The PDK used here is ASAP7 with modified .lib files: the timing, capacitance and power values were changed, while the .lef, .gds and wire RC files are unchanged. All results below are for the modified .lib, and differ from what the original PDK gives.

File: src/rtl/udp_stream_tx.sv
// -----------------------------------------------------------------------------
// udp_stream_tx
//
// Multi-channel UDP packetiser. Drains up to NUM_CH first-word-fall-through
// sample FIFOs into fixed-size UDP packets on the 32-bit UDP core write port.
// Channels are served round-robin. Each packet carries four header words, one
// info word ({channel, address tag}) and PAYLOAD_WORDS data words.
//
// Ports
//   clk, rst         clock, synchronous active-high reset
//   cfg_we/addr/data config write: 0 = interval[23:0], 1 = enable mask,
//                    2 = destination IP, 3 = ignored
//   ch_level         per-channel FIFO fill level (LVL_W bits each)
//   ch_data          per-channel FIFO head word (32 bits each)
//   ch_tag           per-channel tag-FIFO head (28 bits each)
//   ch_rd            data pop, one-hot, same cycle the head word is used
//   ch_tag_rd        tag pop, one-hot, same cycle the tag is used
//   w_req / w_ack    transmit request / grant handshake with the UDP core
//   w_enable/w_data  registered write word stream
//   pkt_cnt          packets fully sent (wraps)
//   cur_ch           channel of the current or last packet
// -----------------------------------------------------------------------------
module udp_stream_tx #(
    parameter int          NUM_CH        = 2,
    parameter int          PAYLOAD_WORDS = 64,
    parameter int          LVL_W         = 12,
    parameter logic [31:0] SRC_IP        = 32'h0a000001,
    parameter logic [31:0] DST_IP_RST    = 32'h0a000003,
    parameter logic [31:0] PORTS         = 32'h40004000
) (
    input  logic                    clk,
    input  logic                    rst,
    input  logic                    cfg_we,
    input  logic [1:0]              cfg_addr,
    input  logic [31:0]             cfg_data,
    input  logic [NUM_CH*LVL_W-1:0] ch_level,
    input  logic [NUM_CH*32-1:0]    ch_data,
    input  logic [NUM_CH*28-1:0]    ch_tag,
    output logic [NUM_CH-1:0]       ch_rd,
    output logic [NUM_CH-1:0]       ch_tag_rd,
    output logic                    w_req,
    input  logic                    w_ack,
    output logic                    w_enable,
    output logic [31:0]             w_data,
    output logic [31:0]             pkt_cnt,
    output logic [3:0]              cur_ch
);

    typedef enum logic [2:0] {
        IDLE,
        ARB,
        REQ,
        HDR,
        INFO,
        PAY
    } state_t;

    localparam logic [LVL_W-1:0] PAY_LEN  = LVL_W'(PAYLOAD_WORDS);
    localparam logic [LVL_W-1:0] PAY_LAST = LVL_W'(PAYLOAD_WORDS - 1);
    localparam logic [31:0]      PKT_SIZE = 32'(PAYLOAD_WORDS * 4 + 4);
    localparam logic [3:0]       CH_LAST  = 4'(NUM_CH - 1);

    state_t              state_q,    state_d;
    logic [3:0]          cur_ch_q,   cur_ch_d;
    logic [1:0]          hdr_cnt_q,  hdr_cnt_d;
    logic [LVL_W-1:0]    pay_cnt_q,  pay_cnt_d;
    logic [23:0]         ival_cnt_q, ival_cnt_d;
    logic [23:0]         interval_q, interval_d;
    logic [NUM_CH-1:0]   en_mask_q,  en_mask_d;
    logic [31:0]         dst_ip_q,   dst_ip_d;
    logic [31:0]         pkt_cnt_q,  pkt_cnt_d;
    logic                w_enable_q, w_enable_d;
    logic [31:0]         w_data_q,   w_data_d;

    logic [NUM_CH-1:0]   eligible;
    logic [NUM_CH-1:0]   cur_onehot;
    logic [27:0]         cur_tag;
    logic [31:0]         cur_data;
    logic                interval_ok;

    assign interval_ok = (ival_cnt_q >= interval_q);

    // Per-channel eligibility and head-of-line selection for the current
    // channel. The level compare is combinational so a level that reaches
    // PAYLOAD_WORDS in the ARB cycle itself still counts.
    // NOTE: every signal assigned in an always_comb gets a default before any
    // branch; a path that leaves one unassigned would infer a latch.
    always_comb begin
        eligible   = '0;
        cur_onehot = '0;
        cur_tag    = '0;
        cur_data   = '0;
        for (int c = 0; c < NUM_CH; c++) begin
            eligible[c] = en_mask_q[c] && (ch_level[c*LVL_W +: LVL_W] >= PAY_LEN);
            if (cur_ch_q == 4'(c)) begin
                cur_onehot[c] = 1'b1;
                cur_tag       = ch_tag[c*28 +: 28];
                cur_data      = ch_data[c*32 +: 32];
            end
        end
    end

    always_comb begin
        int   idx;
        logic found;

        idx        = 0;
        found      = 1'b0;
        state_d    = state_q;
        cur_ch_d   = cur_ch_q;
        hdr_cnt_d  = hdr_cnt_q;
        pay_cnt_d  = pay_cnt_q;
        pkt_cnt_d  = pkt_cnt_q;
        interval_d = interval_q;
        en_mask_d  = en_mask_q;
        dst_ip_d   = dst_ip_q;
        ival_cnt_d = (ival_cnt_q < interval_q) ? ival_cnt_q + 24'd1 : ival_cnt_q;
        w_enable_d = 1'b0;
        w_data_d   = '0;
        w_req      = 1'b0;
        ch_rd      = '0;
        ch_tag_rd  = '0;

        // Register updates land on the next edge, so an ARB decision this
        // cycle always uses the old mask.
        if (cfg_we) begin
            case (cfg_addr)
                2'd0:    interval_d = cfg_data[23:0];
                2'd1:    en_mask_d  = cfg_data[NUM_CH-1:0];
                2'd2:    dst_ip_d   = cfg_data;
                default: ;
            endcase
        end

        case (state_q)
            IDLE: begin
                if (interval_ok) state_d = ARB;
            end

            ARB: begin
                // Round-robin: start one past the last served channel, wrap.
                state_d = IDLE;
                for (int i = 1; i <= NUM_CH; i++) begin
                    idx = int'(cur_ch_q) + i;
                    if (idx >= NUM_CH) idx = idx - NUM_CH;
                    if (!found && eligible[idx]) begin
                        found    = 1'b1;
                        cur_ch_d = 4'(idx);
                        state_d  = REQ;
                    end
                end
            end

            REQ: begin
                w_req = 1'b1;
                if (w_ack) begin
                    state_d   = HDR;
                    hdr_cnt_d = '0;
                end
            end

            HDR: begin
                w_enable_d = 1'b1;
                case (hdr_cnt_q)
                    2'd0:    w_data_d = dst_ip_q;
                    2'd1:    w_data_d = SRC_IP;
                    2'd2:    w_data_d = PORTS;
                    default: w_data_d = PKT_SIZE;
                endcase
                hdr_cnt_d = hdr_cnt_q + 2'd1;
                if (hdr_cnt_q == 2'd3) state_d = INFO;
            end

            INFO: begin
                w_enable_d = 1'b1;
                w_data_d   = {cur_ch_q, cur_tag};
                ch_tag_rd  = cur_onehot;
                pay_cnt_d  = '0;
                state_d    = PAY;
            end

            PAY: begin
                w_enable_d = 1'b1;
                w_data_d   = cur_data;
                ch_rd      = cur_onehot;
                pay_cnt_d  = pay_cnt_q + 1'b1;
                if (pay_cnt_q == PAY_LAST) begin
                    state_d    = IDLE;
                    pkt_cnt_d  = pkt_cnt_q + 32'd1;
                    ival_cnt_d = '0;
                end
            end

            default: state_d = IDLE;
        endcase

        // A reset aborts the packet at once: no pop and no request may leak
        // out in the cycle the reset is applied.
        if (rst) begin
            ch_rd     = '0;
            ch_tag_rd = '0;
            w_req     = 1'b0;
        end
    end

    // NOTE: sequential state uses non-blocking assignments so every flop
    // samples the pre-edge value of the others, independent of statement order.
    always_ff @(posedge clk) begin
        if (rst) begin
            state_q    <= IDLE;
            cur_ch_q   <= CH_LAST;
            hdr_cnt_q  <= '0;
            pay_cnt_q  <= '0;
            ival_cnt_q <= '0;
            interval_q <= '0;
            en_mask_q  <= '1;
            dst_ip_q   <= DST_IP_RST;
            pkt_cnt_q  <= '0;
            w_enable_q <= 1'b0;
            w_data_q   <= '0;
        end else begin
            state_q    <= state_d;
            cur_ch_q   <= cur_ch_d;
            hdr_cnt_q  <= hdr_cnt_d;
            pay_cnt_q  <= pay_cnt_d;
            ival_cnt_q <= ival_cnt_d;
            interval_q <= interval_d;
            en_mask_q  <= en_mask_d;
            dst_ip_q   <= dst_ip_d;
            pkt_cnt_q  <= pkt_cnt_d;
            w_enable_q <= w_enable_d;
            w_data_q   <= w_data_d;
        end
    end

    assign w_enable = w_enable_q;
    assign w_data   = w_data_q;
    assign pkt_cnt  = pkt_cnt_q;
    assign cur_ch   = cur_ch_q;

endmodule

File: config.mk
export PLATFORM = asap7
export DESIGN_NAME = udp_stream_tx
export DESIGN_NICKNAME = d
export VERILOG_FILES = /design/src/rtl/udp_stream_tx.sv
export SDC_FILE = /design/constraint.sdc
export NUM_CORES = 1
export LEC_CHECK = 0
export ABC_AREA = 1
export BUFFER_PORTS_ARGS = -buffer_cell BUFx2_ASAP7_75t_R
export CORE_UTILIZATION = 45
export CORNER = WC
export CTS_BUF_LIST = BUFx16f_ASAP7_75t_R
export DETAILED_ROUTE_END_ITERATION = 6
export PLACE_DENSITY = 0.68
export SLEW_MARGIN = 5
export SYNTH_ARGS = -nofsm -noshare
export SYNTH_HDL_FRONTEND = slang
export SYNTH_SLANG_ARGS = --single-unit
export WC_NLDM_LIB_FILES = /design/modified/asap7sc7p5t_AO_RVT_SS_nldm_211120.lib /design/modified/asap7sc7p5t_INVBUF_RVT_SS_nldm_220122.lib /design/modified/asap7sc7p5t_OA_RVT_SS_nldm_211120.lib /design/modified/asap7sc7p5t_SIMPLE_RVT_SS_nldm_211120.lib /design/modified/asap7sc7p5t_SEQ_RVT_SS_nldm_220123.lib
File: constraint.sdc
# times in ps, capacitances in fF
create_clock -name clk -period 420 [get_ports clk]
set_input_delay 105 -clock clk [delete_from_list [all_inputs] [get_ports clk]]
set_output_delay 105 -clock clk [all_outputs]
set_load 5 [all_outputs]
File: asap7_excerpts/config.mk
# Some lines of asap7/config.mk
# A value set with ?= is a default, which the design's own settings replace.
export DONT_USE_CELLS          = *x1p*_ASAP7* *xp*_ASAP7*
export DONT_USE_CELLS          += SDF* ICG*
export PLACE_DENSITY ?= 0.60
export MIN_ROUTING_LAYER       ?= M2
export MIN_CLK_ROUTING_LAYER   ?= M4
export MAX_ROUTING_LAYER       ?= M7
File: asap7_excerpts/tech.lef
# Some lines of asap7/lef/asap7_tech_1x_201209.lef
LAYER M1
  TYPE ROUTING ;
  DIRECTION VERTICAL ;
  PITCH 0.036 ;
  WIDTH 0.018 ;
END M1
LAYER M2
  TYPE ROUTING ;
  DIRECTION HORIZONTAL ;
  WIDTH 0.018 ;
  PITCH 0.045 0.036 ;
END M2
LAYER M3
  TYPE ROUTING ;
  DIRECTION VERTICAL ;
  PITCH 0.036 ;
  WIDTH 0.018 ;
END M3
LAYER M4
  TYPE ROUTING ;
  DIRECTION HORIZONTAL ;
  PITCH 0.048 ;
  WIDTH 0.024 ;
END M4
LAYER M5
  TYPE ROUTING ;
  DIRECTION VERTICAL ;
  PITCH 0.048 ;
  WIDTH 0.024 ;
END M5
LAYER M6
  TYPE ROUTING ;
  DIRECTION HORIZONTAL ;
  PITCH 0.064 ;
  WIDTH 0.032 ;
END M6
LAYER M7
  TYPE ROUTING ;
  DIRECTION VERTICAL ;
  PITCH 0.064 ;
  WIDTH 0.032 ;
  TYPE ROUTING ;
  DIRECTION VERTICAL ;
END M7
# Some lines of asap7/lef/asap7sc7p5t_28_R_1x_220121a.lef
SITE asap7sc7p5t
  CLASS CORE ;
  SIZE 0.054 BY 0.270 ;
END asap7sc7p5t
File: asap7_excerpts/setRC.tcl
# Some lines of asap7/setRC.tcl
# Resistance in kohm and capacitance in fF, per um of wire. Final timing uses extracted values instead.
set_layer_rc -layer M2 -resistance 4.62311E-02 -capacitance 1.84542E-01
set_layer_rc -layer M3 -resistance 3.63251E-02 -capacitance 1.53955E-01
set_layer_rc -layer M4 -resistance 2.03083E-02 -capacitance 1.89434E-01
set_layer_rc -layer M5 -resistance 1.93005E-02 -capacitance 1.71593E-01
set_layer_rc -layer M6 -resistance 1.18619E-02 -capacitance 1.76146E-01
set_layer_rc -layer M7 -resistance 1.25311E-02 -capacitance 1.47030E-01
set_wire_rc -signal -resistance 3.23151E-02 -capacitance 1.73323E-01
set_wire_rc -clock -resistance 5.13971E-02 -capacitance 1.44549E-01
File: asap7_excerpts/modified/cells.lib
/* modified .lib (not the original values) */
/* An excerpt, not the whole library; the values are the modified ones that the flow read. Cells:
   for some kinds of gate, the type with the most instances after synthesis of the first run. Some
   cells of the worst setup path after layout of the first run are included. Delay tables are given
   for some arcs of that path, cut to the rows and columns near its slews and loads. The other
   tables are samples, cut to their first index points. All files have the units and conditions of
   the first. Other cells, attributes and tables are omitted. */
/* /design/modified/asap7sc7p5t_AO_RVT_SS_nldm_211120.lib (modified) */
library (asap7sc7p5t_AO_RVT_SS_nldm_211120) {
  delay_model : table_lookup;
  capacitive_load_unit (1,ff);
  leakage_power_unit : "1pW";
  time_unit : "1ps";
  voltage_unit : "1V";
  nom_voltage : 0.63;
  lu_table_template (delay_template_7x7_x1) {
    variable_1 : input_net_transition;
    variable_2 : total_output_net_capacitance;
  }
  cell (AOI21x1_ASAP7_75t_R) {
    area : 0.11664;
    leakage_power () {
      value : 1067.17;
    }
    pin (Y) {
      direction : output;
      function : "(!A1 * !B) + (!A2 * !B)";
      timing () {
        related_pin : "A1";
        timing_sense : negative_unate;
        timing_type : combinational;
        cell_rise (delay_template_7x7_x1) {
          index_1 ("5, 10");
          index_2 ("0.36, 0.72");
          values ( \
            "9.6356, 11.6022", \
            "10.5867, 12.5676" \
          );
        }
      }
    }
    pin (A1) {
      direction : input;
      capacitance : 1.00886;
    }
    pin (A2) {
      direction : input;
      capacitance : 0.867645;
    }
    pin (B) {
      direction : input;
      capacitance : 1.04502;
    }
  }
}
/* /design/modified/asap7sc7p5t_INVBUF_RVT_SS_nldm_220122.lib (modified) */
library (asap7sc7p5t_INVBUF_RVT_SS_nldm_211120) {
  lu_table_template (delay_template_7x7_x1) {
    variable_1 : input_net_transition;
    variable_2 : total_output_net_capacitance;
  }
  power_lut_template (power_template_7x7_x1) {
    variable_1 : input_transition_time;
    variable_2 : total_output_net_capacitance;
  }
  cell (BUFx2_ASAP7_75t_R) {
    area : 0.0729;
    leakage_power () {
      value : 754.36;
    }
    pin (Y) {
      direction : output;
      function : "A";
    }
    pin (A) {
      direction : input;
      capacitance : 0.491305;
    }
  }
  cell (BUFx6f_ASAP7_75t_R) {
    area : 0.1458;
    pin (Y) {
      direction : output;
      function : "A";
      timing () {
        related_pin : "A";
        timing_sense : positive_unate;
        timing_type : combinational;
        cell_rise (delay_template_7x7_x1) {
          index_1 ("10, 20");
          index_2 ("2.88, 5.76");
          values ( \
            "20.8649, 24.4476", \
            "24.264, 27.7572" \
          );
        }
      }
    }
    pin (A) {
      direction : input;
      capacitance : 1.08566;
    }
  }
  cell (INVx1_ASAP7_75t_R) {
    area : 0.04374;
    leakage_power () {
      value : 332.364;
    }
    pin (Y) {
      direction : output;
      function : "!A";
      internal_power () {
        related_pin : "A";
        rise_power (power_template_7x7_x1) {
          index_1 ("5, 10");
          index_2 ("0.72, 1.44");
          values ( \
            "0.145735, 0.147985", \
            "0.141569, 0.144776" \
          );
        }
      }
    }
    pin (A) {
      direction : input;
      capacitance : 0.416712;
    }
  }
  cell (INVx2_ASAP7_75t_R) {
    area : 0.05832;
    pin (Y) {
      direction : output;
      function : "!A";
      timing () {
        related_pin : "A";
        timing_sense : negative_unate;
        timing_type : combinational;
        cell_rise (delay_template_7x7_x1) {
          index_1 ("20, 40");
          index_2 ("1.44, 2.88, 5.76");
          values ( \
            "10.6782, 14.3476, 21.2148", \
            "14.1368, 19.2717, 26.7617" \
          );
        }
      }
    }
    pin (A) {
      direction : input;
      capacitance : 0.798739;
    }
  }
}
/* /design/modified/asap7sc7p5t_OA_RVT_SS_nldm_211120.lib (modified) */
library (asap7sc7p5t_OA_RVT_SS_nldm_211120) {
  lu_table_template (delay_template_7x7_x1) {
    variable_1 : input_net_transition;
    variable_2 : total_output_net_capacitance;
  }
  cell (OA211x2_ASAP7_75t_R) {
    area : 0.11664;
    leakage_power () {
      value : 1705.99;
    }
    pin (Y) {
      direction : output;
      function : "(A1 * B * C) + (A2 * B * C)";
      timing () {
        related_pin : "A1";
        timing_sense : positive_unate;
        timing_type : combinational;
        cell_rise (delay_template_7x7_x1) {
          index_1 ("5, 10");
          index_2 ("1.44, 2.88");
          values ( \
            "28.3754, 33.2688", \
            "29.4161, 34.2974" \
          );
        }
      }
    }
    pin (A1) {
      direction : input;
      capacitance : 0.411791;
    }
    pin (A2) {
      direction : input;
      capacitance : 0.438077;
    }
    pin (B) {
      direction : input;
      capacitance : 0.332097;
    }
    pin (C) {
      direction : input;
      capacitance : 0.341392;
    }
  }
}
/* /design/modified/asap7sc7p5t_SIMPLE_RVT_SS_nldm_211120.lib (modified) */
library (asap7sc7p5t_SIMPLE_RVT_SS_nldm_211120) {
  lu_table_template (delay_template_7x7_x1) {
    variable_1 : input_net_transition;
    variable_2 : total_output_net_capacitance;
  }
  power_lut_template (power_template_7x7_x1) {
    variable_1 : input_transition_time;
    variable_2 : total_output_net_capacitance;
  }
  cell (AND3x1_ASAP7_75t_R) {
    area : 0.08748;
    leakage_power () {
      value : 934.836;
    }
    pin (Y) {
      direction : output;
      function : "(A * B * C)";
      timing () {
        related_pin : "A";
        timing_sense : positive_unate;
        timing_type : combinational;
        cell_rise (delay_template_7x7_x1) {
          index_1 ("5, 10, 20");
          index_2 ("0.72, 1.44, 2.88");
          values ( \
            "35.5993, 42.0753, 53.3103", \
            "36.9431, 43.3809, 54.648", \
            "40.0233, 46.4801, 57.7392" \
          );
        }
      }
    }
    pin (A) {
      direction : input;
      capacitance : 0.482828;
    }
    pin (B) {
      direction : input;
      capacitance : 0.449797;
    }
    pin (C) {
      direction : input;
      capacitance : 0.449102;
    }
  }
  cell (NAND2x1_ASAP7_75t_R) {
    area : 0.08748;
    leakage_power () {
      value : 469.154;
    }
    pin (Y) {
      direction : output;
      function : "(!A) + (!B)";
      timing () {
        related_pin : "A";
        timing_sense : negative_unate;
        timing_type : combinational;
        cell_fall (delay_template_7x7_x1) {
          index_1 ("40, 80, 160");
          index_2 ("0.72, 1.44, 2.88");
          values ( \
            "17.7765, 21.7566, 28.818", \
            "22.6259, 27.8835, 36.5507", \
            "28.0034, 35.5384, 47.2537" \
          );
        }
      }
      internal_power () {
        related_pin : "B";
        rise_power (power_template_7x7_x1) {
          index_1 ("5, 10");
          index_2 ("0.72, 1.44");
          values ( \
            "0.143996, 0.1485", \
            "0.138082, 0.143721" \
          );
        }
      }
    }
    pin (A) {
      direction : input;
      capacitance : 0.647429;
    }
    pin (B) {
      direction : input;
      capacitance : 0.647111;
    }
  }
  cell (NOR2x1_ASAP7_75t_R) {
    area : 0.08748;
    leakage_power () {
      value : 541.012;
    }
    pin (Y) {
      direction : output;
      function : "(!A * !B)";
    }
    pin (A) {
      direction : input;
      capacitance : 0.68635;
    }
    pin (B) {
      direction : input;
      capacitance : 0.697627;
    }
  }
  cell (NOR2x2_ASAP7_75t_R) {
    area : 0.1458;
    pin (Y) {
      direction : output;
      function : "(!A * !B)";
      timing () {
        related_pin : "B";
        timing_sense : negative_unate;
        timing_type : combinational;
        cell_rise (delay_template_7x7_x1) {
          index_1 ("20, 40, 80");
          index_2 ("1.44, 2.88, 5.76");
          values ( \
            "22.3487, 28.7836, 41.2968", \
            "27.7952, 36.2829, 49.7742", \
            "34.3863, 45.8051, 63.9272" \
          );
        }
      }
    }
    pin (A) {
      direction : input;
      capacitance : 1.32139;
    }
    pin (B) {
      direction : input;
      capacitance : 1.40687;
    }
  }
  cell (OR3x1_ASAP7_75t_R) {
    area : 0.08748;
    leakage_power () {
      value : 516.748;
    }
    pin (Y) {
      direction : output;
      function : "(A) + (B) + (C)";
      timing () {
        related_pin : "A";
        timing_sense : positive_unate;
        timing_type : combinational;
        cell_fall (delay_template_7x7_x1) {
          index_1 ("10, 20");
          index_2 ("0.72, 1.44, 2.88");
          values ( \
            "47.5748, 53.9854, 64.4644", \
            "50.143, 56.552, 67.0155" \
          );
        }
      }
    }
    pin (A) {
      direction : input;
      capacitance : 0.499753;
    }
    pin (B) {
      direction : input;
      capacitance : 0.464922;
    }
    pin (C) {
      direction : input;
      capacitance : 0.465396;
    }
  }
  cell (XOR2x2_ASAP7_75t_R) {
    area : 0.16038;
    leakage_power () {
      value : 2073.66;
    }
    pin (Y) {
      direction : output;
      function : "(A * !B) + (!A * B)";
      timing () {
        related_pin : "A";
        timing_sense : positive_unate;
        timing_type : combinational;
        when : "!B";
        cell_rise (delay_template_7x7_x1) {
          index_1 ("5, 10");
          index_2 ("1.44, 2.88");
          values ( \
            "44.7073, 52.9707", \
            "46.6786, 54.9244" \
          );
        }
      }
    }
    pin (A) {
      direction : input;
      capacitance : 0.626969;
    }
    pin (B) {
      direction : input;
      capacitance : 0.666855;
    }
  }
}
/* /design/modified/asap7sc7p5t_SEQ_RVT_SS_nldm_220123.lib (modified) */
library (asap7sc7p5t_SEQ_RVT_SS_nldm_220123) {
  lu_table_template (delay_template_7x7) {
    variable_1 : input_net_transition;
    variable_2 : total_output_net_capacitance;
  }
  power_lut_template (passive_power_template_7x1) {
    variable_1 : input_transition_time;
  }
  cell (DFFHQNx1_ASAP7_75t_R) {
    area : 0.2916;
    leakage_power () {
      value : 1574.12;
    }
    pin (QN) {
      direction : output;
      function : "IQN";
      timing () {
        related_pin : "CLK";
        timing_sense : non_unate;
        timing_type : rising_edge;
        cell_rise (delay_template_7x7) {
          index_1 ("10, 20");
          index_2 ("1.44, 2.88");
          values ( \
            "97.1373, 112.66", \
            "101.695, 117.211" \
          );
        }
      }
    }
    pin (CLK) {
      direction : input;
      capacitance : 0.406441;
      internal_power () {
        when : "(!D * !QN)";
        fall_power (passive_power_template_7x1) {
          index_1 ("5, 10, 20");
          values ( \
            "0.568641, 0.565991, 0.560829" \
          );
        }
      }
    }
    pin (D) {
      direction : input;
      capacitance : 0.477501;
    }
    ff (IQN,IQNN) {
      clocked_on : "CLK";
      next_state : "!D";
    }
  }
}
Results with the modified .lib:
== Cells and area after synthesis of the first run, for the excerpt's cell types ==
{| class="wikitable"
|+ Instances and area
! cell type !! number !! total area (µm²)
|-
| NAND2x1 || 253 || 22.132
|-
| INVx1 || 250 || 10.935
|-
| DFFHQNx1 || 168 || 48.989
|-
| BUFx2 || 123 || 8.967
|-
| AOI21x1 || 86 || 10.031
|-
| OA211x2 || 63 || 7.348
|-
| NOR2x1 || 52 || 4.549
|-
| OR3x1 || 42 || 3.674
|-
| AND3x1 || 16 || 1.400
|-
| INVx2 || 10 || 0.583
|-
| XOR2x2 || 5 || 0.802
|-
| BUFx6f || 1 || 0.146
|-
| NOR2x2 || 1 || 0.146
|-
| types not in the excerpt (20) || 319 || 38.331
|-
| all cells || 1,389 || 158.033
|}

== Worst setup path after layout of the first run, arc by arc ==
Loads are pin plus wire capacitance. Wire resistance can move a delay away from a plain table lookup.

* Path type: reg-to-output
* Launch clock arrival: 76.7 ps

{| class="wikitable"
|+ Arc by arc
! cell type !! timing arc !! edge in and out !! input wire delay (ps) !! slew at the input (ps) !! load capacitance (fF) !! cell delay (ps)
|-
| DFFHQNx1 || CLK to QN || rise to rise || 0.0 || 16.6 || 1.56 || 101.4
|-
| NAND2x1 || A to Y || rise to fall || 0.2 || 50.2 || 1.69 || 24.5
|-
| INVx2 || A to Y || fall to rise || 0.2 || 27.6 || 1.99 || 13.6
|-
| NAND2x2 || B to Y || rise to fall || 0.1 || 16.1 || 1.67 || 12.8
|-
| NOR2x2 || B to Y || fall to rise || 0.2 || 20.5 || 2.26 || 26.1
|-
| INVx2 || A to Y || rise to fall || 0.4 || 33.9 || 1.18 || 10.9
|-
| OR3x1 || A to Y || fall to fall || 0.1 || 10.5 || 0.92 || 49.5
|-
| INVx2 || A to Y || fall to rise || 0.1 || 24.1 || 1.25 || 10.8
|-
| BUFx6f || A to Y || rise to rise || 0.1 || 11.7 || 5.10 || 24.0
|}

* Arrival time: 352.0 ps
* Required time: 315.0 ps
* Slack: -37.0 ps

Results with the modified .lib:
==> results of run 1 <==
[synth_stat cells (4+ instances only)]
cell      count  area share (%)
INVx2        10            0.37
AO32x1       65             4.8
NOR2x1       52             2.9
AOI22x1      29             2.7
OA21x2       11            0.71
AND4x1        5            0.32
DFFHQNx1    168              31
NAND3x1      40             4.1
NAND2x1     253              14
AOI21x1      86             6.3
OAI21x1      55             4.1
INVx1       250             6.9
XOR2x2        5            0.51
AND2x2       11            0.61
AO21x1       65             3.6
OR3x1        42             2.3
OR2x2         5            0.28
AO22x1        7            0.58
BUFx2       123             5.7
AOI211x1      4            0.44
OA211x2      63             4.6
AND3x1       16            0.89
OR4x1         4            0.26
OAI22x1       4            0.37
[logic make-up (layout without fill, tap and decap cells)]
family                 Yosys count  after routing
AND/OR/NAND/NOR                438            438
AO/OA/AOI/OAI                  391            391
buffers and inverters          387            730
flip-flops                     168            168
XOR/XNOR                         5              5
[registers in the layout (all words and copies together) (netlist names)]
name	flops
pay_cnt_q	12
state_q	3
hdr_cnt_q	2
ival_cnt_q	24
w_enable	1
interval_q	24
pkt_cnt	32
dst_ip_q	32
cur_ch	4
en_mask_q	2
w_data	32
[report_power, final]
group | total, mW | internal (mW) | switching [mW]
Clock | 0.494 | 0.336 | 0.157
Combinational | 0.238 | 0.124 | 0.113
Sequential | 0.500 | 0.493 | 0.00697
Total | 1.23 | 0.953 | 0.277
[area by class of cell]
cell class              instances  area, um2
clock inverters                 9       1.88
repair inverters                1     0.0729
fillers                      1764        144
repair buffers                437       38.0
well taps                     138       4.02
multi-input cells             834       91.7
flip-flops and latches        168       49.0
inverters                     260       12.1
clock buffers                  23       7.38
[worst paths after layout]
| kind | end | from | cells after the start |
|---|---|---|---|
| worst max-delay path | ch_tag_rd[0] | cur_ch[1] | 8 |
| worst min-delay path | cur_ch[2] | rst | 2 |
| worst max register to register | pkt_cnt[2] | pay_cnt_q[1] | 14 |
| worst min register to register | pkt_cnt[21] | pkt_cnt[21] | 1 |
[placed cells by master (no fill, tap or decap), types with 8 or more instances in the layout]
master | netlist | routed
AND3x1 | 16 | 14
NAND3x2 | 3 | 8
OA211x2 | 63 | 63
AOI22x1 | 29 | 29
AO32x1 | 65 | 65
OR3x1 | 42 | 41
BUFx6f | 1 | 34
INVx2 | 10 | 27
NAND2x2 | 3 | 37
BUFx3 | 3 | 159
AOI21x1 | 86 | 86
NAND2x1 | 253 | 219
NOR2x1 | 52 | 39
BUFx2 | 123 | 237
AND2x2 | 11 | 11
BUFx16f | 0 | 23
OAI21x1 | 55 | 55
NAND3x1 | 40 | 35
INVx1 | 250 | 228
DFFHQNx1 | 168 | 168
AO21x1 | 65 | 64
NOR2x2 | 1 | 14
OA21x2 | 11 | 11
[what timing repair did]
item                       CTS  global route
pin swaps                   23            36
setup buffers               19            22
gates cloned                 0             7
setup endpoints to repair   50            67
gates resized for setup     32            72
[stage by stage]
| step | power [mW] | utilization (%) | setup slack, ps | setup TNS [ps] | instances |
|---|---|---|---|---|---|
| after floorplan | 0.691 | - | -39.7 | -807 | 1389 |
| after global placement | 0.731 | 53.4 | -11.9 | -114 | 1791 |
| after detailed placement | 0.732 | 53.4 | -18.8 | -303 | 1791 |
| after CTS | 1.23 | 56.8 | -37.5 | -189 | 1841 |
| after global routing | 1.26 | 58.6 | -50.7 | -2025 | 1870 |
| final | 1.23 | 58.6 | -37.0 | -774 | 1870 |
[metal layers]
metal / vias to the layer above / share of wire (%)
M1: 5202 / -
M2: 6832 / 39
M3: 686 / 49
M4: 87 / 9.7
M5: 0 / 2.1
M6: 0 / 0
M7: - / 0
==> summary.txt, run 1 <==
Nets: 1,901
vias in the first global route: 11,700
Clock Sinks: 168
post-synthesis register bit count: 168
routing usage on M3: 20.6%
Peak VDD IR: 3470 uV
DRT Pass-1 Iters: 6
gp weighted congestion: 0.558
worst slew pin tran: 178 ps
Yosys cell types: 33
FMAX: 2190 MHz
Clock Path Buffers: 2
total of max-cap violations: 0
core region area: 348 um2
async set or reset register ratio after synthesis: 0%
hold buffer count at CTS: 0
Placement Cell Area: 186 um2
GR Util M4: 2.94%
final setup vio count: 54
Die Area: 430 um2
CP Class: flip-flop to primary output
main combinational cell family by area after synthesis: compound AO/OA/AOI/OAI gates
CP peak stage delay: 101 ps
Rows: 69
Max H-tree Level: 4
clock-pin slew on the worst setup and hold paths: 17 ps
Final WS setup: -37.0 ps
ratio of cells with drive above 1 in the final layout: 38.2%
Synth Instances: 1,389
cell mode on critical path: INVx2
Num CTS Buffers: 17
Critical Path Fanout Max: 2
Syn Nets: 1,571
Starting Density: 45.4%
simple-gate share of the synthesized area: 26.8%
M3 routed WL: 1.82 mm
M2 wire length: 1.45 mm
clk_skew: 8.38 ps
cell breakdown of the critical path: NAND2x1, INVx2, NAND2x2, NOR2x2, INVx2, OR3x1, INVx2, BUFx6f
Buf/Inv on CP: 4
Routed M4 length: 360 um
status: finished with violations
Via density: 6.85
IO Pins: 256
RSZ-0062 raised after global routing: true
final hold violations: 0
Seq/Total Area, Yosys: 31.0%
Worst-Skew Late Latency: 79 ps
CTS tree: done
final hold slack: 52.8 ps
Initial DRC Count: 236
Slew headroom: 44.3%
period utilisation layout: 109%
wire per inst: 1.98 um
M2 Track Usage GR: 23.0%
PwrDens: 6030 nW/um2
DRC viols: 0
Primary FF master, synth: DFFHQNx1
I/O Buffers: 243
grt total ovfl: 0
CP max-delay cell: DFFHQNx1
Yosys warnings: 1
final WL: 3.71 mm
failing checks: setup timing
crit start category: flip-flop
post-layout instance area: 204 um2
Avg Inst Size Synth: 0.114 um2
crit path capture type: primary output
Slew Limit Fails: 0
post-synthesis compound-gate area fraction: 28.5%
global-route wire length before repair: 5.69 mm
antenna violation net count after detailed routing: 0
pin count of the biggest net entering global routing: 62
WP data arrival: 352 ps
Worst EP required: 315 ps
via count: 12,800
Diodes inserted: 0
die span in y: 20.7 um
post-layout min period: 457 ps
synthesis-to-layout area growth: 29.2%
Root Driver: BUFx16f
Worst Hold Class: primary input to flip-flop
Largest delay share family, worst path: simple AND/OR/NAND/NOR gates
P_leak: 1430 nW
Chip Width: 20.7 um
adder-cell share of the synthesized area: 0%
post-synthesis xor/xnor area fraction: 0.507%
hpwl dp: 2.81 mm
flop-to-flop setup slack: -27 ps
gr usage total: 10.0%
Mapped Area: 158 um2
global routing's busiest layer: M2
No activity file was read; power rests on OpenSTA's default activity.
==> inputs of run 2 (changes only) <==
Settings changed: CTS_BUF_LIST BUFx16f_ASAP7_75t_R to default.
Results with the modified .lib:
==> run 2 against run 1 <==
The flow still finishes with violations (setup timing). Critical path type unchanged. Power down 10%. Clock-buffer cell count unchanged. Sequential power down 0.8%. Largest cell class unchanged. Final cell count up 2.0%. Sequential share of layout area down 0.30 points. Via count up 0.67%. Setup slack worse by 45 ps. Largest power group unchanged. Wire length up 2.3%.
==> summary.txt, run 2 (same netlist as run 1, synthesis figures left out) <==
CTS tree: done
DP Worst Slack: -18.8 ps
DRC viols: 0
register share of total power: 44.9%
global-route wire length before repair: 5.69 mm
hold_sp: rst
Via density: 6.76
Max H-tree Level: 4
cell breakdown of the critical path: NAND2x1, INVx2, NAND2x2, NOR2x2, INVx2, OR3x1, INVx2, BUFx6f
CP Class: flip-flop to primary output
clock power share: 33.1%
fillcell total: 1,719
final WL: 3.79 mm
area of the multi-input gates: 91.5 um2
Diodes inserted: 0
post-layout min period: 503 ps
IO Pins: 256
crit path capture type: primary output
CP peak stage delay: 105 ps
via count: 12,900
Die Area: 430 um2
Worst-Skew Late Latency: 118 ps
core region area: 348 um2
FMAX: 1990 MHz
synthesis-to-layout area growth: 30.8%
RSZ-0062 raised after global routing: true
final hold violations: 0
WP data arrival: 398 ps
Clock Path Buffers: 2
worst slew pin tran: 169 ps
cell count of the worst hold path: 2
P_leak: 1490 nW
reg2reg end: pkt_cnt[26]
PnR Total Power: 1.10 mW
cell mode on critical path: INVx2
Clock Sinks: 168
hold buffer count at CTS: 0
Slew Limit Fails: 0
pin count of the biggest net entering global routing: 62
wire per inst: 1.99 um
PwrDens: 5340 nW/um2
CP max-delay cell: DFFHQNx1
Reg2Reg Depth: 13
die span in y: 20.7 um
logic gate share of total power: 22.0%
final setup vio count: 76
Starting Density: 45.4%
flop-to-flop setup slack: -24 ps
I/O Buffers: 243
failing checks: setup timing
FF+latch area: 49.0 um2
Chip Width: 20.7 um
gr usage total: 10.0%
vias in the first global route: 11,600
Worst Hold Class: primary input to flip-flop
Rows: 69
Num CTS Buffers: 17
Nets: 1,939
antenna violation net count after detailed routing: 0
Net Sw Power: 264 uW
final core utilization: 59.4%
gp weighted congestion: 0.558
most frequent cells in the layout: BUFx2, NAND2x1, INVx1
Initial DRC Count: 244
clock-pin slew on the worst setup and hold paths: 23 ps
total of max-cap violations: 0
Sw Share: 23.9%
Hold EP: cur_ch[2]
Peak VDD IR: 2550 uV
DRT Pass-1 Iters: 4
P_int: 839 uW
grt total ovfl: 0
crit path launch: cur_ch[1]
setup_tns: -1111 ps
Final WS setup: -82.5 ps
most common cell after layout, fill and taps aside: BUFx2
period utilisation layout: 120%
Critical R2R Launch: pay_cnt_q[1]
ratio of cells with drive above 1 in the final layout: 40.3%
hpwl dp: 2.81 mm
clk_skew: 9.16 ps
crit start category: flip-flop
Root Driver: BUFx4
status: finished with violations
Critical Path Fanout Max: 2
Slew headroom: 47.1%
Worst EP required: 315 ps
run 2: how the worst max path moves through the flow:
stage	end	slack (ps)
floorplan	state_q[0]	-40
global placement	pkt_cnt[2]	-12
detailed placement	pkt_cnt[2]	-19
CTS	ch_tag_rd[0]	-84
global route	ch_tag_rd[0]	-102
finish	ch_tag_rd[0]	-83
run 2: power by group through the flow:
stage          combinational, mW  sequential, mW  clock [mW]
3_3_place_gp               0.219           0.512           0
3_5_place_dp               0.220           0.512           0
2_1_floorplan              0.179           0.512           0
4_1_cts                    0.231           0.497       0.369
6_report                   0.243           0.496       0.365
5_1_grt                    0.253           0.497       0.380
run 2: final cells by class:
| class | instances | share of cell area [%] |
|---|---|---|
| sequential | 168 | 23.7 |
| clock inverter | 9 | 0.910 |
| clock buffer | 23 | 2.39 |
| timing repair buffer | 475 | 20.7 |
| tap | 138 | 1.95 |
| multi-input combinational | 834 | 44.3 |
| timing repair inverter | 1 | 0.0353 |
| inverter | 260 | 6.04 |
run 2: critical path, delay by kind of cell, from the launching register on:
kind,cells,cell delay [ps]
and+or+nand+nor,4,114
buffers and inverters,4,60
DFF,1,105
run 2: repair_timing:
item                                    4_1_cts  5_1_grt
pin swaps                                    20       37
resized for setup                            53      117
cloned                                        0        7
setup buffers                                35       45
endpoints found under the setup margin       70       84
hold endpoints to repair                      0        0
run 2: metrics by stage:
step / hold slack [ps] / area, um2 / std cells
after floorplan: 84.2 / 160 / 1389
after global placement: 87.1 / 186 / 1791
after detailed placement: 87.2 / 186 / 1791
after CTS: 4.23 / 197 / 1856
after global routing: 3.29 / 207 / 1908
final: 9.73 / 207 / 1908
run 2: per-layer routing:
layer	wire length, um	vias to the layer above	track usage [%]
M1	-	5278	-
M2	1460	6824	23.0
M3	1880	704	20.6
M4	370	87	2.99
M5	81	0	2.04
M6	0	0	0
M7	0	-	0
==> inputs of run 3 (changes only) <==
Settings changed: ABC_CLOCK_PERIOD_IN_PS from default to 620, PLACE_DENSITY 0.68 to 0.69.
Clock period 420 ps to 620 ps, I/O delays scaled along.
Results with the modified .lib:
==> run 3 against run 2 <==
The run now ends clean. Critical path depth decreased by 1. Combinational power decreased by 42%. Clock power is 38% lower. Sequential share of layout area grew 3.8 points. Worst hold slack better by 61 ps. Largest power group unchanged.
==> summary.txt, run 3 (same netlist as run 1, synthesis figures left out) <==
Initial DRC Count: 168
Peak VDD IR: 1630 uV
Rows: 69
Net Sw Power: 167 uW
crit start category: flip-flop
crit path launch: state_q[2]
post-layout instance area: 178 um2
hold buffer count at CTS: 0
final setup vio count: 0
antenna violation net count after detailed routing: 0
P_int: 536 uW
total of max-cap violations: 0
CTS tree: done
Reg2Reg Depth: 13
P_leak: 1130 nW
final hold violations: 0
status: complete, no violations
wire per inst: 2.02 um
Slew headroom: 45.0%
Via density: 7.01
hpwl dp: 2.64 mm
Final WS setup: 25.6 ps
logic gate share of total power: 20.1%
Clock Path Buffers: 2
period utilisation layout: 95.9%
Worst-Skew Late Latency: 117 ps
RSZ-0062 raised after global routing: false
register share of total power: 47.8%
M3 routed WL: 1.55 mm
IO Pins: 256
cell count of the worst hold path: 2
grt total ovfl: 0
gp weighted congestion: 0.572
Starting Density: 45.4%
reg2reg end: ival_cnt_q[0]
DRC viols: 0
Critical R2R Launch: pay_cnt_q[1]
most common cell after layout, fill and taps aside: NAND2x1
crit path capture type: primary output
CP Class: flip-flop to primary output
most frequent cells in the layout: NAND2x1, INVx1, BUFx2
PwrDens: 3960 nW/um2
global-route wire length before repair: 5.41 mm
post-layout min period: 594 ps
gr usage total: 9.59%
Worst EP required: 465 ps
DP Cell Count: 1,662
clk_skew: 8.82 ps
die span in y: 20.7 um
PnR Total Power: 704 uW
flop-to-flop setup slack: 101 ps
vias in the first global route: 10,900
Root Driver: BUFx4
Critical Path Fanout Max: 12
Diodes inserted: 0
final core utilization: 51.1%
clock-pin slew on the worst setup and hold paths: 22 ps
Sw Share: 23.8%
final WL: 3.43 mm
synthesis-to-layout area growth: 12.6%
core region area: 348 um2
clock power share: 32.1%
via count: 11,900
hold_sp: cfg_data[30]
final hold slack: 71.1 ps
Placement Cell Area: 172 um2
WP data arrival: 439 ps
DRT Pass-1 Iters: 6
I/O Buffers: 243
pin count of the biggest net entering global routing: 69
Chip Width: 20.7 um
M2 wire length: 1.43 mm
Clock Sinks: 168
DP Worst Slack: 62.3 ps
fin cells: 1,696
ratio of cells with drive above 1 in the final layout: 26.4%
setup_tns: 0 ps
Max H-tree Level: 4
Num CTS Buffers: 17
Slew Limit Fails: 0
Hold EP: dst_ip_q[30]
Routed M4 length: 357 um
FMAX: 1680 MHz
Worst Hold Class: primary input to flip-flop
Die Area: 430 um2
Nets: 1,727
worst slew pin tran: 176 ps
## run 3: what timing repair did
| action | 4_1_cts | 5_1_grt |
|---|---|---|
| pin swaps | 0 | 1 |
| resized for setup | 3 | 1 |
| setup buffers | 1 | 1 |
| setup endpoints to repair | 2 | 2 |
| gates cloned | 0 | 0 |
## run 3: per-layer routing
layer | vias to the layer above | part of all wire (%) | GRT usage (%)
M3 | 665 | 45 | 18.7
M4 | 81 | 10 | 3.05
M2 | 6287 | 42 | 22.9
M6 | 0 | 0 | 0
M1 | 4856 | - | -
M7 | - | 0 | 0
M5 | 0 | 2.3 | 2.11
## run 3: final cells by class
cell class              count  area [um2]
repair buffers            264        19.7
well taps                 138        4.02
fillers                  1890         170
clock buffers              21        4.42
flip-flops and latches    168        49.0
clock inverters            11        1.05
multi-input cells         834        88.2
inverters                 260        11.6
## run 3: worst max path at each step
stage / cells after the start / slack (ps) / endpoint
6_report: 7 / 26 / ch_rd[1]
3_3_place_gp: 10 / 67 / ival_cnt_q[0]
4_1_cts: 7 / 7 / ch_rd[1]
5_1_grt: 7 / 0.4 / ch_rd[1]
3_5_place_dp: 10 / 62 / ival_cnt_q[0]
2_1_floorplan: 8 / 111 / ch_rd[0]
## run 3: critical path, stage by stage (launching register included)
cell,delay [ps]
DFFHQNx1,104
INVx2,20
NAND2x2,31
INVx2,24
NAND2x2,45
INVx4,26
AND3x1,32
BUFx2,38
## run 3: power by group through the flow
stage	Sequential, mW	Combinational (mW)	Clock (mW)
finish	0.336	0.142	0.226
global route	0.337	0.149	0.237
CTS	0.337	0.141	0.229
detailed placement	0.347	0.140	0
global placement	0.347	0.139	0
floorplan	0.347	0.120	0
